[src/rtl/dsi_hs_lane_tx.sv]
// dsi_hs_lane_tx: D-PHY data-lane transmitter (LP->HS entry, LSB-first serialiser, HS-trail, LP-11 exit)
module dsi_hs_lane_tx #(
  parameter int T_LPX   = 2,
  parameter int T_PREP  = 3,
  parameter int T_ZERO  = 6,
  parameter int T_TRAIL = 4,
  parameter int CNT_W   = 8
) (
  input  logic       dsi_clk,
  input  logic       rst,
  input  logic [7:0] byte_data,
  input  logic       byte_valid,
  input  logic       byte_last,
  output logic       byte_ready,
  output logic       hs_en,
  output logic       hs_bit,
  output logic       lp_dp,
  output logic       lp_dn,
  output logic       busy,
  output logic       underrun
);
  typedef enum logic [2:0] {IDLE, LPX, PREP, ZERO, SYNC, DATA, TRAIL, EXIT} state_t;
  localparam logic [7:0] SYNC_W = 8'hB8;
  state_t state, n_state;
  logic [CNT_W-1:0] cnt, n_cnt;
  logic [2:0] idx, n_idx;
  logic [7:0] sh, n_sh;
  logic last_f, n_last, tb, n_tb, n_ur;
  logic n_ready, n_hs_en, n_hs_bit, n_dp, n_dn, n_busy;
  always_comb begin
    n_state = state;
    n_cnt = cnt + 1'b1;
    n_idx = idx;
    n_sh = sh;
    n_last = last_f;
    n_tb = tb;
    n_ur = 1'b0;
    case (state)
      IDLE: begin
        n_cnt = '0;
        if (byte_valid && byte_ready) begin
          n_state = LPX;
          n_sh = byte_data;
          n_last = byte_last;
        end
      end
      LPX: if (cnt == CNT_W'(T_LPX - 1)) begin
        n_state = PREP;
        n_cnt = '0;
      end
      PREP: if (cnt == CNT_W'(T_PREP - 1)) begin
        n_state = ZERO;
        n_cnt = '0;
      end
      ZERO: if (cnt == CNT_W'(T_ZERO - 1)) begin
        n_state = SYNC;
        n_cnt = '0;
        n_idx = '0;
      end
      SYNC: begin
        n_idx = idx + 1'b1;
        if (idx == 3'd7) n_state = DATA;
      end
      DATA: begin
        n_idx = idx + 1'b1;
        if (idx == 3'd7) begin
          n_tb = ~sh[7];
          if (byte_valid && byte_ready) begin
            n_sh = byte_data;
            n_last = byte_last;
          end else begin
            n_state = TRAIL;
            n_cnt = '0;
            n_ur = !last_f;
          end
        end
      end
      TRAIL: if (cnt == CNT_W'(T_TRAIL - 1)) begin
        n_state = EXIT;
        n_cnt = '0;
      end
      EXIT: n_state = IDLE;
      default: n_state = IDLE;
    endcase
  end
  // outputs are decoded from the next state so they register in the same edge as the state
  always_comb begin
    n_hs_en = n_state inside {ZERO, SYNC, DATA, TRAIL};
    n_hs_bit = n_state == SYNC ? SYNC_W[n_idx] :
               n_state == DATA ? n_sh[n_idx] :
               n_state == TRAIL ? n_tb : 1'b0;
    n_dp = n_state inside {IDLE, EXIT};
    n_dn = n_state inside {IDLE, EXIT, LPX};
    n_busy = n_state != IDLE;
    n_ready = n_state == IDLE || (n_state == DATA && n_idx == 3'd7 && !n_last);
  end
  always_ff @(posedge dsi_clk or posedge rst) begin
    if (rst) begin
      state <= IDLE;
      cnt <= '0;
      idx <= '0;
      sh <= '0;
      last_f <= 1'b0;
      tb <= 1'b0;
      byte_ready <= 1'b0;
      hs_en <= 1'b0;
      hs_bit <= 1'b0;
      lp_dp <= 1'b1;
      lp_dn <= 1'b1;
      busy <= 1'b0;
      underrun <= 1'b0;
    end else begin
      state <= n_state;
      cnt <= n_cnt;
      idx <= n_idx;
      sh <= n_sh;
      last_f <= n_last;
      tb <= n_tb;
      byte_ready <= n_ready;
      hs_en <= n_hs_en;
      hs_bit <= n_hs_bit;
      lp_dp <= n_dp;
      lp_dn <= n_dn;
      busy <= n_busy;
      underrun <= n_ur;
    end
  end
endmodule

[config.mk]
export PLATFORM = asap7
export DESIGN_NAME = dsi_hs_lane_tx
export DESIGN_NICKNAME = d
export VERILOG_FILES = /design/src/rtl/dsi_hs_lane_tx.sv
export SDC_FILE = /design/constraint.sdc
export NUM_CORES = 1
export LEC_CHECK = 0
export ABC_AREA = 0
export BUFFER_PORTS_ARGS = -buffer_cell BUFx2_ASAP7_75t_R
export CAP_MARGIN = 20
export CORE_MARGIN = 1.2
export CORE_UTILIZATION = 45
export CORNER = WC
export CTS_BUF_LIST = BUFx8_ASAP7_75t_R
export CTS_CLUSTER_SIZE = 20
export DETAILED_ROUTE_END_ITERATION = 12
export PLACE_DENSITY = 0.66
export SYNTH_ARGS = -nofsm -noshare
export SYNTH_HDL_FRONTEND = slang
export SYNTH_SLANG_ARGS = --single-unit
[constraint.sdc]
# times in ps, capacitances in fF
create_clock -name dsi_clk -period 700 [get_ports dsi_clk]
set_input_delay 175 -clock dsi_clk [delete_from_list [all_inputs] [get_ports dsi_clk]]
set_output_delay 175 -clock dsi_clk [all_outputs]
set_load 2 [all_outputs]
Yosys cells after proc, flatten, opt, wreduce, memory -nomap -nowiden:

Memory sizes are Yosys's and may differ from the RTL's.
Index checks and enable logic that the tools add are counted.

* flip-flop bits (word level): 31
* output and inout port bits: 7
* bits in read-only memories: 8
* memories kept: 1
* input port bits: 12
* word-level logic and storage cells: 85

* bitwise operators: 1
* $lt $le $gt $ge: 1
* eq/ne operators: 19
* muxes and demuxes: 35
* reduce and logical (&&, ||, !) cells: 13
* add/sub/neg operators: 2

Memory list
* (no name shown): depth 8, bits a word 1, read ports 1, clocked after memory_dff 0, wr ports 0, line 89 `n_hs_bit = n_state == SYNC ? SYNC_W[n_idx] :`

Operators with widths (count)
* $mux W8: 8
* $pmux W8 S6: 1
* $eq A3 B3 Y1 const B: 10
* $mux W3: 9
* $pmux W3 S8: 1
* $eq A8 B2 Y1 const B: 2
* $pmux W8 S2: 1
* $mux W1: 12
* $eq A3 B2 Y1 const B: 3
* $add A8 B1 Y8 const B: 1
* $eq A8 B1 Y1 const B: 1
* $eq A8 B3 Y1 const B: 1
* $eq A3 B1 Y1 const B: 2
* $logic_not A3 Y1: 2
* $pmux W3 S2: 1
* $reduce_bool A3 Y1: 2
* $lt A3 B4 Y1 const B: 1
* $reduce_bool A4 Y1: 1
* $add A3 B1 Y3 const B: 1
* $bmux W1 S3: 1
* $logic_and A1 B1 Y1: 3
* $logic_not A1 Y1: 2
* $pmux W1 S2: 1
* $reduce_bool A2 Y1: 1
* other kinds (3): 3

Logic depth before layout (Yosys ltp):

Gate-level depths: netlist of run 1.

* word-level depth: 8
* depth in mapped cells: 9
* depth with buffers taken out: 8

Least setup slack after synthesis of run 1:

OpenSTA, ideal clock, no wires.

* path type: flip-flop to flip-flop
* start: register idx[0]
* end: register hs_bit
* path buffers: 1
* arrival time: 522.9 ps
* period minus slack after synthesis: 534.4 ps
* data required time: 688.4 ps
* path slack: 165.6 ps
* setup time: 11.6 ps
* stages on the path, launching flop included: 9
* cell sequence: DFFASRHQNx1 OR3x2 OR4x1 AO21x1 BUFx6f AO221x1 OA211x2 OA211x2 AO211x2

* longest elaborated chain between the ends: 7
* elaborated cells between the ends (all ways): 21
* those cells by class: 1 x add/sub; 4 x eq/ne; 15 x mux; 1 x memory

Ends and longest elaborated chain
* start: declaration: line 26 `logic [2:0] idx, n_idx;`
* start signal: assignment: line 115 `idx <= n_idx;`
* parallel branches: the longest is 6 deep, another holds $add A3 B1 Y3
* $mux W1 (*): line 89
* net n_hs_bit: line 29 `logic n_ready, n_hs_en, n_hs_bit, n_dp, n_dn, n_busy;`
* end signal: assignment: line 121 `hs_bit <= n_hs_bit;`
* end: declaration: line 16 `output logic hs_bit,`

Mark *: on every way through the listed nets, which the timed path passes. The select of a mux whose other input is x is not followed.

Final worst setup path of run 1:

Same ends and word-level chain as after synthesis.

==> key figures, run 1 <==
Power
  – Max IR drop VDD: 1550 µV
  – PD cells: 6250 nW/µm²
  – Lkg Pwr: 291 nW

Floorplanning
  – Die height: ~10 µm
  – Core Area: 58.0 µm²
  – Site row count: 28
  – Die width: between 10 and 15 µm
  – Die area: between 100 and 150 µm²
  – Initial Utilization: 46.2%
  – IO Count: 19

Critical path
  – Reg-to-reg critical path endpoint: hs_bit
  – Reg2reg path depth: 7
  – Critical path's largest stage delay: ~110 ps
  – Crit path arrival time: 612 ps
  – Top cell by count, worst path: OA211x2
  – Crit path from: idx[0]
  – Critical Path Start Type: register
  – Max stage delay cell, worst path: DFFASRHQNx1
  – Top cell family by delay on the critical path: compound AO/OA/AOI/OAI gates
  – CP Depth: 7
  – Crit-path cells: OR3x2, OR4x1, AO21x1, AO221x1, OA211x2, OA211x2, AO211x2
  – CP bufs+invs: 0
  – Setup slack, reg-to-reg: 147 ps
  – R2r startpoint: idx[0]
  – Crit path kind: register to register
  – CP required: 759 ps
  – Crit end category: register
  – Maximum fanout along the worst path: 9

STA
  – Final TNS setup: 0 ps
  – Slew Viols, Final: 0
  – RSZ-0062 raised after global routing: false
  – Final setup skew: 2.97 ps
  – Final WS setup: 147 ps
  – Final setup fails: 0
  – Max-slew headroom: 33.3%
  – Peak Freq: 1810 MHz
  – Slew @ Worst Pin: ~210 ps
  – Final hold viol count: 0
  – Tcrit/Tclk final: 79.0%
  – Final min period: 553 ps

Run status
  – Status: completed

GRT
  – Grt ovf: 0
  – Global-route wire length before repair: 819 µm
  – Overall routing resource usage: 6.38%
  – Vias in the first global route: 1774
  – Largest net degree at the start of global routing: 32

Detailed routing
  – Routed Antenna Nets: 0
  – TritonRoute pass-1 iters: 3
  – DRC viols: 0
  – Via/cell ratio: 6.55
  – Final WL: 503 µm
  – Iteration-0 DRC Markers: 32
  – DR WL/cell: 1.67 µm
  – Routed via count: 1977

Cells and area
  – Fill cells: 324
  – Post-layout util: 54.6%
  – Final instance area: 31.6 µm²
  – Area Growth Syn to Fin: 18.1%
  – Final nets: around 260
  – Share of layout cells above drive strength 1: 24.4%
  – Antenna diodes: 0

Clocking
  – CTS tree: built
  – Clock Tree Buf Depth: 2
  – CTS buffer count: 5
  – Post-CTS sizing: 0
  – Hold-fix buffers, CTS: 0
  – H-tree Lvls: 2
  – CTS Root Cell: BUFx8
  – Worst skew pair latency: 66 ps
  – Clock Sinks: 31
  – Post-CTS Setup Inserts: 0
  – Clock Pin Slew Worst Setup and Hold Paths: 21 ps

Synth
  – Post-synthesis sequential area ratio: 43.9%
  – YS warnings: 1
  – Commonest cells in the netlist: 31 x DFFASRHQNx1, 29 x INVx1, 17 x AND3x1, 17 x AO21x1, 17 x NAND2x1
  – Main area contributors after synthesis: DFFASRHQNx1 44%, AND3x1 5.6%, AO21x1 5.6%
  – Yosys cell types: 30
  – Area leader, netlist: DFFASRHQNx1
  – Top_reg_cell synth: DFFASRHQNx1
  – Mapped Cells: 195
  – Post-synthesis simple-gate area fraction: 24.5%
  – Mapped Avg Cell Area: about 0.14 µm²
  – Synthesized-area fraction occupied by adder cells: 0%
  – Most common cell in the netlist: DFFASRHQNx1
  – Xor and xnor area share after synthesis: 1.80%
  – Post-synth top area share: 43.9%
  – Largest family of logic cells by synthesized area: simple AND/OR/NAND/NOR gates
  – Post-Synthesis Cell Area: 26.8 µm²
  – Post-synthesis compound-gate area fraction: 22.8%
  – Post-synthesis sequential element count: 31
  – Post-synth ARST share: between 90% and 100%

Placement
  – Placed Area: 30.6 µm²
  – # port buffers: 18
  – Pre-CTS WS: between 150 and 200 ps
  – Placer Congestion: 0.548
  – Post-DP HPWL: 383 µm

Hold path
  – Worst hold path startpoint: tb
  – Worst Hold End: tb
  – Worst hold stages: 2
  – Worst hold path type: register to register

Flow run
  – Max-Cap Viols: 0
==> through the flow <==
stage / hold slack (ps) / cells / total power (W)
floorplan: 94.9 / 225 / 0.000152
global placement: 101 / 294 / 0.000164
detailed placement: 101 / 294 / 0.000164
CTS: 101 / 302 / 0.000198
global route: 103 / 302 / 0.000206
finish: 102 / 302 / 0.000198
==> registers in the layout (all words and copies together), names as in the netlist <==
register	flops
underrun	1
idx	3
lp_dp	1
lp_dn	1
state	3
last_f	1
hs_bit	1
tb	1
byte_ready	1
hs_en	1
cnt	8
sh	8
busy	1
==> area by class of cell <==
type | count | area (µm²) | share of cell area [%]
multi-input combinational | 127 | 13.1 | 41.5
tap | 56 | 1.63 | 5.16
sequential | 31 | 11.8 | 37.1
clock buffer | 5 | 0.875 | 2.76
tie | 31 | 1.36 | 4.29
inverter | 29 | 1.28 | 4.06
timing repair buffer | 20 | 1.46 | 4.61
clock inverter | 3 | 0.146 | 0.461
==> how the worst max path moves through the flow <==
stage | to
CTS | hs_bit
detailed placement | hs_bit
global placement | hs_bit
global route | hs_bit
finish | hs_bit
floorplan | hs_bit
==> layer usage <==
| metal | GRT usage (%) | wire (µm) | vias up | part of all wire [%] |
|---|---|---|---|---|
| M1 | - | - | 747 | - |
| M4 | 2.22 | 51 | 18 | 10 |
| M6 | 0 | 0 | 0 | 0 |
| M3 | 12.7 | 255 | 99 | 51 |
| M7 | 0 | 0 | - | 0 |
| M2 | 14.2 | 184 | 1113 | 37 |
| M5 | 1.89 | 12 | 0 | 2.4 |
==> report_power, final <==
group          switching [W]  internal (W)
Clock              0.0000140     0.0000196
Sequential         0.0000128     0.0000554
Combinational      0.0000500     0.0000457
Total              0.0000768      0.000121
==> logic make-up after synthesis <==
logic type | after synthesis
other cells | 1
compound gates | 52
flops | 31
simple gates | 72
xor+xnor | 3
buf+inv | 36
==> cell usage in the layout, fill, tap and decap left out, types with 3 or more instances in the layout <==
cell type / instances
BUFx8: 5
OAI21x1: 4
TIEHIx1: 31
AO22x2: 3
INVx1: 30
AND2x2: 5
OA211x2: 8
OR4x1: 3
OA21x2: 6
NAND2x1: 17
AO221x1: 4
AND4x1: 5
DFFASRHQNx1: 31
AND3x1: 17
OR2x2: 4
BUFx2: 20
OR3x1: 8
AO21x1: 17
NOR2x1: 9
==> tightest hold or removal path, delay by kind of cell (launching register included) <==
| family | cells | cell delay [ps] |
|---|---|---|
| AOI/OAI and AO/OA | 1 | 28 |
| DFF | 1 | 81 |
| and+or+nand+nor | 1 | 15 |
Note: power is estimated with default switching activity, not from simulation.
==> run 2, diff against run 1 <==
--- a/config.mk
+++ b/config.mk
@@ -5,7 +5,7 @@
 export SDC_FILE = /design/constraint.sdc
 export NUM_CORES = 1
 export LEC_CHECK = 0
-export ABC_AREA = 0
+export ABC_AREA = 1
 export BUFFER_PORTS_ARGS = -buffer_cell BUFx2_ASAP7_75t_R
 export CAP_MARGIN = 20
 export CORE_MARGIN = 1.2
@@ -14,7 +14,7 @@
 export CTS_BUF_LIST = BUFx8_ASAP7_75t_R
 export CTS_CLUSTER_SIZE = 20
 export DETAILED_ROUTE_END_ITERATION = 12
-export PLACE_DENSITY = 0.66
+export PLACE_DENSITY = 0.68
 export SYNTH_ARGS = -nofsm -noshare
 export SYNTH_HDL_FRONTEND = slang
 export SYNTH_SLANG_ARGS = --single-unit
==> constraint.sdc (replaced) <==
# times in ps, capacitances in fF
create_clock -name dsi_clk -period 490 [get_ports dsi_clk]
set_input_delay 122.5 -clock dsi_clk [delete_from_list [all_inputs] [get_ports dsi_clk]]
set_output_delay 122.5 -clock dsi_clk [all_outputs]
set_load 2 [all_outputs]
==> key figures, run 2 <==
Critical path
  – Crit path from: state[1]
  – Setup slack, reg-to-reg: 20 ps (-127 ps)
  – Maximum fanout along the worst path: 4 (-5)
  – Reg2reg path depth: 11 (+4)
  – Crit path arrival time: 505 ps (-107 ps)
  – Critical path's largest stage delay: 123 ps (+8 ps)
  – Crit end category: register
  – Critical Path Start Type: register
  – Reg-to-reg critical path endpoint: hs_bit
  – Max stage delay cell, worst path: DFFASRHQNx1
  – Crit-path cells: BUFx2, NAND3x1, INVx2, AOI21x1, BUFx3, OAI21x1, NAND2x1, NAND2x1, AOI21x1, OAI21x1, NAND3x1
  – Crit path kind: register to register
  – R2r startpoint: state[1]
  – CP required: 525 ps (-234 ps)

Synth
  – Mapped Cells: 237 (+22%)
  – Top_reg_cell synth: DFFASRHQNx1
  – YS warnings: 1 (unchanged)
  – Post-synthesis sequential area ratio: 37.5% (-6.4 points)
  – Synthesized-area fraction occupied by adder cells: 0% (unchanged)
  – Post-synthesis simple-gate area fraction: 38.2% (+14 points)
  – Yosys cell types: 24 (-20%)
  – Post-synth top area share: 37.5% (-6.4 points)
  – Area leader, netlist: DFFASRHQNx1
  – Main area contributors after synthesis: DFFASRHQNx1 37%, NAND2x1 9.5%, NOR2x1 7.8%
  – Largest family of logic cells by synthesized area: simple AND/OR/NAND/NOR gates
  – Commonest cells in the netlist: 34 x NAND2x1, 33 x INVx1, 31 x DFFASRHQNx1, 28 x NOR2x1, 18 x OAI21x1
  – Post-synthesis sequential element count: 31 (unchanged)
  – Xor and xnor area share after synthesis: 0.511% (-1.3 points)
  – Post-synthesis compound-gate area fraction: 14.5% (-8.3 points)
  – Mapped Avg Cell Area: 0.132 µm² (-3.6%)
  – Post-Synthesis Cell Area: 31.4 µm² (+17%)
  – Most common cell in the netlist: NAND2x1
  – Post-synth ARST share: 100% (unchanged)

Power
  – Seq pwr share: 25.7% (-8.8 points)
  – Clock network power share: 13.6% (-3.4 points)
  – Sw frac: 47.6% (+8.8 points)
  – Int Pwr: 0.000202 W (+67%)
  – Lkg Pwr: 340 nW (+17%)
  – Max IR drop VDD: 2360 µV (+52%)
  – Pwr Total: 0.000386 W (+95%)
  – Combinational group share of total power: 60.7% (+12 points)
  – PD cells: 10300 nW/µm² (+66%)
  – Total net switching power: 0.000184 W (+140%)

Detailed routing
  – Via/cell ratio: 5.85 (-11%)
  – DRT M2 WL: 216 µm (+17%)
  – Routed Antenna Nets: 0 (unchanged)
  – Final WL: 526 µm (+4.6%)
  – Top layer reached by signal wires: M5
  – DRC viols: 0 (unchanged)
  – Routed via count: 2113 (+6.9%)
  – Iteration-0 DRC Markers: 35 (+9.4%)
  – M3 WL: 257 µm (+0.78%)
  – DR WL/cell: 1.46 µm (-13%)
  – M4 WL: 33 µm (-35%)
  – TritonRoute pass-1 iters: 2 (-1)

Placement
  – Post-DP HPWL: 415 µm (+8.1%)
  – Placed Cells: 348 (+18%)
  – Placer Congestion: 0.564 (+2.9%)
  – Placed Area: 35.7 µm² (+17%)
  – Pre-CTS WS: -0.391 ps (-153 ps)
  – # port buffers: 18 (unchanged)

Hold path
  – Worst hold stages: 1 (-1)
  – Worst Hold End: sh[0]
  – Worst hold path startpoint: sh[0]
  – Worst hold path type: register to register

Clocking
  – Worst skew pair latency: 67 ps (about the same)
  – Clock Sinks: 31 (unchanged)
  – CTS tree: built
  – Clock Pin Slew Worst Setup and Hold Paths: 22 ps (+2 ps)
  – Clock Tree Buf Depth: 2 (unchanged)
  – CTS buffer count: 5 (unchanged)
  – CTS Root Cell: BUFx8
  – Hold-fix buffers, CTS: 0 (unchanged)
  – H-tree Lvls: 2 (unchanged)

Cells and area
  – Most common cell after layout, fill and taps aside: NAND2x1
  – Largest registers: cnt (8), sh (8)
  – Antenna diodes: 0 (unchanged)
  – Final nets: 312 (+21%)
  – Commonest non-fill, non-tap cells in the layout: 34 x NAND2x1, 32 x INVx1, 31 x DFFASRHQNx1, 31 x TIEHIx1, 29 x BUFx2
  – Fin cells: 361 (+20%)
  – Post-layout util: 55.7% (+1.2 points)
  – Share of layout cells above drive strength 1: 24.6% (+0.19 points)
  – Final instance area: 37.3 µm² (+18%)
  – Area Growth Syn to Fin: 18.9%

Floorplanning
  – IO Count: 19 (unchanged)
  – Initial Utilization: 46.9% (+0.68 points)
  – Core Area: 66.9 µm² (+15%)
  – Site row count: 30 (+7.1%)
  – Die width: 10.8 µm (+6.3%)
  – Die area: 116 µm² (+13%)
  – Die height: 10.8 µm (+6.3%)

STA
  – Tcrit/Tclk final: 96.0% (+17 points)
  – Final min period: 470 ps (-82.8 ps)
  – Peak Freq: 2130 MHz (+18%)
  – Slew @ Worst Pin: 182 ps (-31.2 ps)
  – Slew Viols, Final: 0 (unchanged)
  – Final setup fails: 0 (unchanged)
  – Final hold viol count: 0 (unchanged)
  – Final setup skew: 3.61 ps (+0.642 ps)
  – Max-slew headroom: 43.1% (+9.8 points)
  – Final WS setup: 19.8 ps (-127 ps)

Flow run
  – Max-Cap Viols: 0 (unchanged)

GRT
  – Vias in the first global route: 1964 (+11%)
  – Largest net degree at the start of global routing: 26 (-19%)
  – Global-route wire length before repair: 877 µm (+7.1%)
  – Overall routing resource usage: 6.03% (-0.35 points)
  – Grt ovf: 0 (unchanged)

Run status
  – Status: completed
## run 2: cell count changes in the layout (fill, tap and decap cells not counted), sizes merged, moves of 6 or more
| cell | previous run | this run |
|---|---|---|
| OAI21 | 4 | 18 |
| AO21 | 17 | 7 |
| NOR3 | 0 | 7 |
| NAND3 | 1 | 13 |
| BUF | 25 | 39 |
| AOI21 | 2 | 13 |
| INV | 32 | 44 |
| AND3 | 17 | 10 |
| NAND2 | 17 | 40 |
| OR3 | 9 | 3 |
| NOR2 | 9 | 31 |
| OA211 | 8 | 0 |
## run 2: cell families after synthesis
group / count (synthesis)
buf+inv: 49
flops: 31
compound gates: 41
simple gates: 114
xor+xnor: 1
other cells: 1
## run 2: critical path, delay by kind of cell, from the launching register on
family / cells / cell delay (ps)
AOI/OAI and AO/OA: 4 / 97
and+or+nand+nor: 4 / 103
buffers and inverters: 3 / 114
DFF: 1 / 123
## run 2: layer usage
layer  track usage [%]  vias to the layer above
M2                13.6                     1175
M3                11.9                       87
M5                2.22                        0
M7                   0                        -
M6                   0                        0
M4                1.75                       20
M1                   -                      831
## run 2: repair_timing
action,4_1_cts,5_1_grt
endpoints found under the setup margin,1,8
setup buffers,1,4
resized for setup,0,2
pin swaps,0,1
## run 2: how the worst max path moves through the flow
stage	end	slack [ps]	depth (start not counted)
after floorplan	hs_bit	46	13
after global placement	hs_bit	7	10
after detailed placement	hs_bit	-0.4	10
after CTS	hs_bit	5	10
after global routing	hs_bit	-0.5	11
final	hs_bit	20	11
## run 2: per-stage QoR
step / setup TNS [ps] / hold WS, ps
after floorplan: 0 / 77.0
after global placement: 0 / 79.7
after detailed placement: -0.391 / 79.9
after CTS: 0 / 80.0
after global routing: -0.541 / 83.0
final: 0 / 79.9
## run 2: cell type report
| type | instances | area [µm²] |
|---|---|---|
| multi-input cells | 156 | 16.7 |
| fillers | 382 | 29.6 |
| well taps | 60 | 1.75 |
| inverters | 41 | 1.98 |
| flip-flops and latches | 31 | 11.8 |
| repair buffers | 34 | 2.67 |
| clock buffers | 5 | 0.875 |
| tie cells | 31 | 1.36 |
| clock inverters | 3 | 0.233 |
## run 2: power groups by stage
stage                     Sequential (W)  Combinational, W  Clock (W)
after floorplan                0.0000972          0.000209          0
after global placement          0.000104          0.000223          0
after detailed placement        0.000105          0.000223          0
after CTS                       0.000102          0.000228  0.0000537
after global routing            0.000101          0.000248  0.0000557
final                          0.0000992          0.000234  0.0000524
==> run 3, diff against run 2 <==
--- a/config.mk
+++ b/config.mk
@@ -8,7 +8,6 @@
 export ABC_AREA = 1
 export BUFFER_PORTS_ARGS = -buffer_cell BUFx2_ASAP7_75t_R
 export CAP_MARGIN = 20
-export CORE_MARGIN = 1.2
 export CORE_UTILIZATION = 45
 export CORNER = WC
 export CTS_BUF_LIST = BUFx8_ASAP7_75t_R
==> key figures, run 3 (synthesized netlist as in run 2, its figures left out) <==
Clocking
  – Hold-fix buffers, CTS: 0 (unchanged)
  – Clock Sinks: 31 (unchanged)
  – CTS tree: built
  – Clock Pin Slew Worst Setup and Hold Paths: 23 ps (about the same)
  – CTS Root Cell: BUFx8
  – H-tree Lvls: 2 (unchanged)
  – CTS buffer count: 5 (unchanged)
  – Worst skew pair latency: 67 ps (about the same)
  – Clock Tree Buf Depth: 2 (unchanged)

Cells and area
  – Final nets: 312 (unchanged)
  – Largest registers: cnt (8), sh (8)
  – Final instance area: 37.3 µm² (about the same)
  – Reg area: 11.8 µm² (unchanged)
  – Fill cells: 401 (+5.0%)
  – Commonest non-fill, non-tap cells in the layout: 34 x NAND2x1, 32 x INVx1, 31 x DFFASRHQNx1, 31 x TIEHIx1, 30 x BUFx2
  – Area Growth Syn to Fin: 19.0% (about the same)
  – Share of layout cells above drive strength 1: 24.3% (-0.33 points)
  – Antenna diodes: 0 (unchanged)
  – Post-layout util: 55.4% (-0.32 points)
  – Area of the multi-input gates: 16.7 µm² (about the same)
  – Most common cell after layout, fill and taps aside: NAND2x1

Power
  – Pwr Total: 0.000386 W (about the same)
  – PD cells: 10400 nW/µm² (about the same)
  – Combinational group share of total power: 60.6% (about the same)
  – Lkg Pwr: 340 nW (+0.19%)
  – Clock network power share: 13.8% (+0.2 points)
  – Sw frac: 47.6% (about the same)
  – Max IR drop VDD: 2810 µV (+19%)
  – Total net switching power: 0.000184 W (+0.14%)
  – Seq pwr share: 25.6% (about the same)
  – Int Pwr: 0.000202 W (about the same)

Hold path
  – Worst hold path startpoint: sh[0]
  – Worst Hold End: sh[0]
  – Worst hold stages: 1 (unchanged)
  – Worst hold path type: register to register

Placement
  – Pre-CTS WS: 6.89 ps (+7.28 ps)
  – Post-DP HPWL: 405 µm (-2.3%)
  – # port buffers: 18 (unchanged)
  – Placer Congestion: 0.540 (-4.1%)
  – Placed Area: 35.7 µm² (unchanged)

Floorplanning
  – Die height: 10.4 µm (-3.7%)
  – Die area: 107 µm² (-7.3%)
  – Site row count: 30 (unchanged)
  – IO Count: 19 (unchanged)
  – Core Area: 67.4 µm² (+0.65%)
  – Initial Utilization: 46.6% (-0.30 points)
  – Die width: 10.4 µm (-3.7%)

STA
  – Final setup fails: 0 (unchanged)
  – Final TNS setup: 0 ps (unchanged)
  – Final setup skew: 3.53 ps (-0.0795 ps)
  – Final min period: 469 ps (-0.896 ps)
  – Tcrit/Tclk final: 95.8% (-0.18 points)
  – Max-slew headroom: 52.2% (+9.1 points)
  – Peak Freq: 2130 MHz (+0.19%)
  – RSZ-0062 raised after global routing: false
  – Final WS setup: 20.7 ps (+0.896 ps)
  – Slew @ Worst Pin: 153 ps (-29.1 ps)
  – Slew Viols, Final: 0 (unchanged)
  – Final hold viol count: 0 (unchanged)

GRT
  – Vias in the first global route: 1939 (-1.3%)
  – Overall routing resource usage: 6.32% (+0.28 points)
  – Grt ovf: 0 (unchanged)
  – Largest net degree at the start of global routing: 22 (-15%)
  – Global-route wire length before repair: 870 µm (-0.80%)

Run status
  – Status: completed

Critical path
  – Critical Path Start Type: register
  – Maximum fanout along the worst path: 5 (+1)
  – Crit path arrival time: 506 ps (about the same)
  – Crit path kind: register to register
  – Reg-to-reg critical path endpoint: hs_bit
  – R2r startpoint: state[1]
  – CP required: 526 ps (about the same)
  – Crit end category: register
  – Reg2reg path depth: 10 (-1)
  – Setup slack, reg-to-reg: 21 ps (about the same)

Detailed routing
  – DRC viols: 0 (unchanged)
  – Routed via count: 2096 (-0.80%)
  – DR WL/cell: 1.43 µm (-1.9%)
  – Iteration-0 DRC Markers: 12 (-66%)
  – Final WL: 516 µm (-1.9%)
  – Via/cell ratio: 5.81 (-0.80%)
  – TritonRoute pass-1 iters: 2 (unchanged)
  – Routed Antenna Nets: 0 (unchanged)

Flow run
  – Max-Cap Viols: 0 (unchanged)
-- run 3: area by class of cell --
cell class,count,area share [%]
clock buffer,5,2.34
timing repair buffer,34,7.27
sequential,31,31.5
clock inverter,3,0.625
tie,31,3.63
tap,60,4.69
inverter,41,5.31
multi-input combinational,156,44.6
-- run 3: repair_timing --
item                                    4_1_cts  5_1_grt
setup buffers                                 0        5
endpoints found under the setup margin        0        6
resized for setup                             0        0
-- run 3: worst max-delay path by stage --
stage / from / endpoint / slack [ps] / cells past startpoint
final: state[1] / hs_bit / 21 / 10
after global placement: state[2] / hs_bit / 11 / 10
after CTS: state[1] / hs_bit / 6 / 11
after global routing: state[1] / hs_bit / 3 / 10
after floorplan: state[2] / hs_bit / 46 / 13
after detailed placement: state[1] / hs_bit / 7 / 11
-- run 3: through the flow --
stage / hold slack (ps) / instances
finish: 80.0 / 361
floorplan: 77.0 / 267
global placement: 80.3 / 348
CTS: 80.8 / 356
global route: 84.0 / 361
detailed placement: 80.7 / 348
-- run 3: per-layer routing --
layer	GRT usage, %	vias up	wire, µm
M7	0	-	0
M6	0	0	0
M5	2.79	0	19
M4	1.26	20	31
M3	12.4	79	251
M2	14.5	1166	213
M1	-	831	-
-- run 3: critical path, cell delays in order, from the launching register on --
cell and delay [ps]:
DFFASRHQNx1 129, INVx2 39, AND3x1 56, OAI21x1 39, NAND2x1 32, NOR3x1 30
INVx2 27, NOR2x1 21, NAND2x1 21, NAND2x1 18, NAND3x1 25
-- run 3: power by group through the flow --
| stage | clock (W) | combinational, W | sequential (W) |
|---|---|---|---|
| floorplan | 0 | 0.000209 | 0.0000972 |
| global placement | 0 | 0.000224 | 0.000104 |
| global route | 0.0000557 | 0.000247 | 0.000101 |
| detailed placement | 0 | 0.000223 | 0.000104 |
| finish | 0.0000532 | 0.000234 | 0.0000991 |
| CTS | 0.0000539 | 0.000224 | 0.000103 |
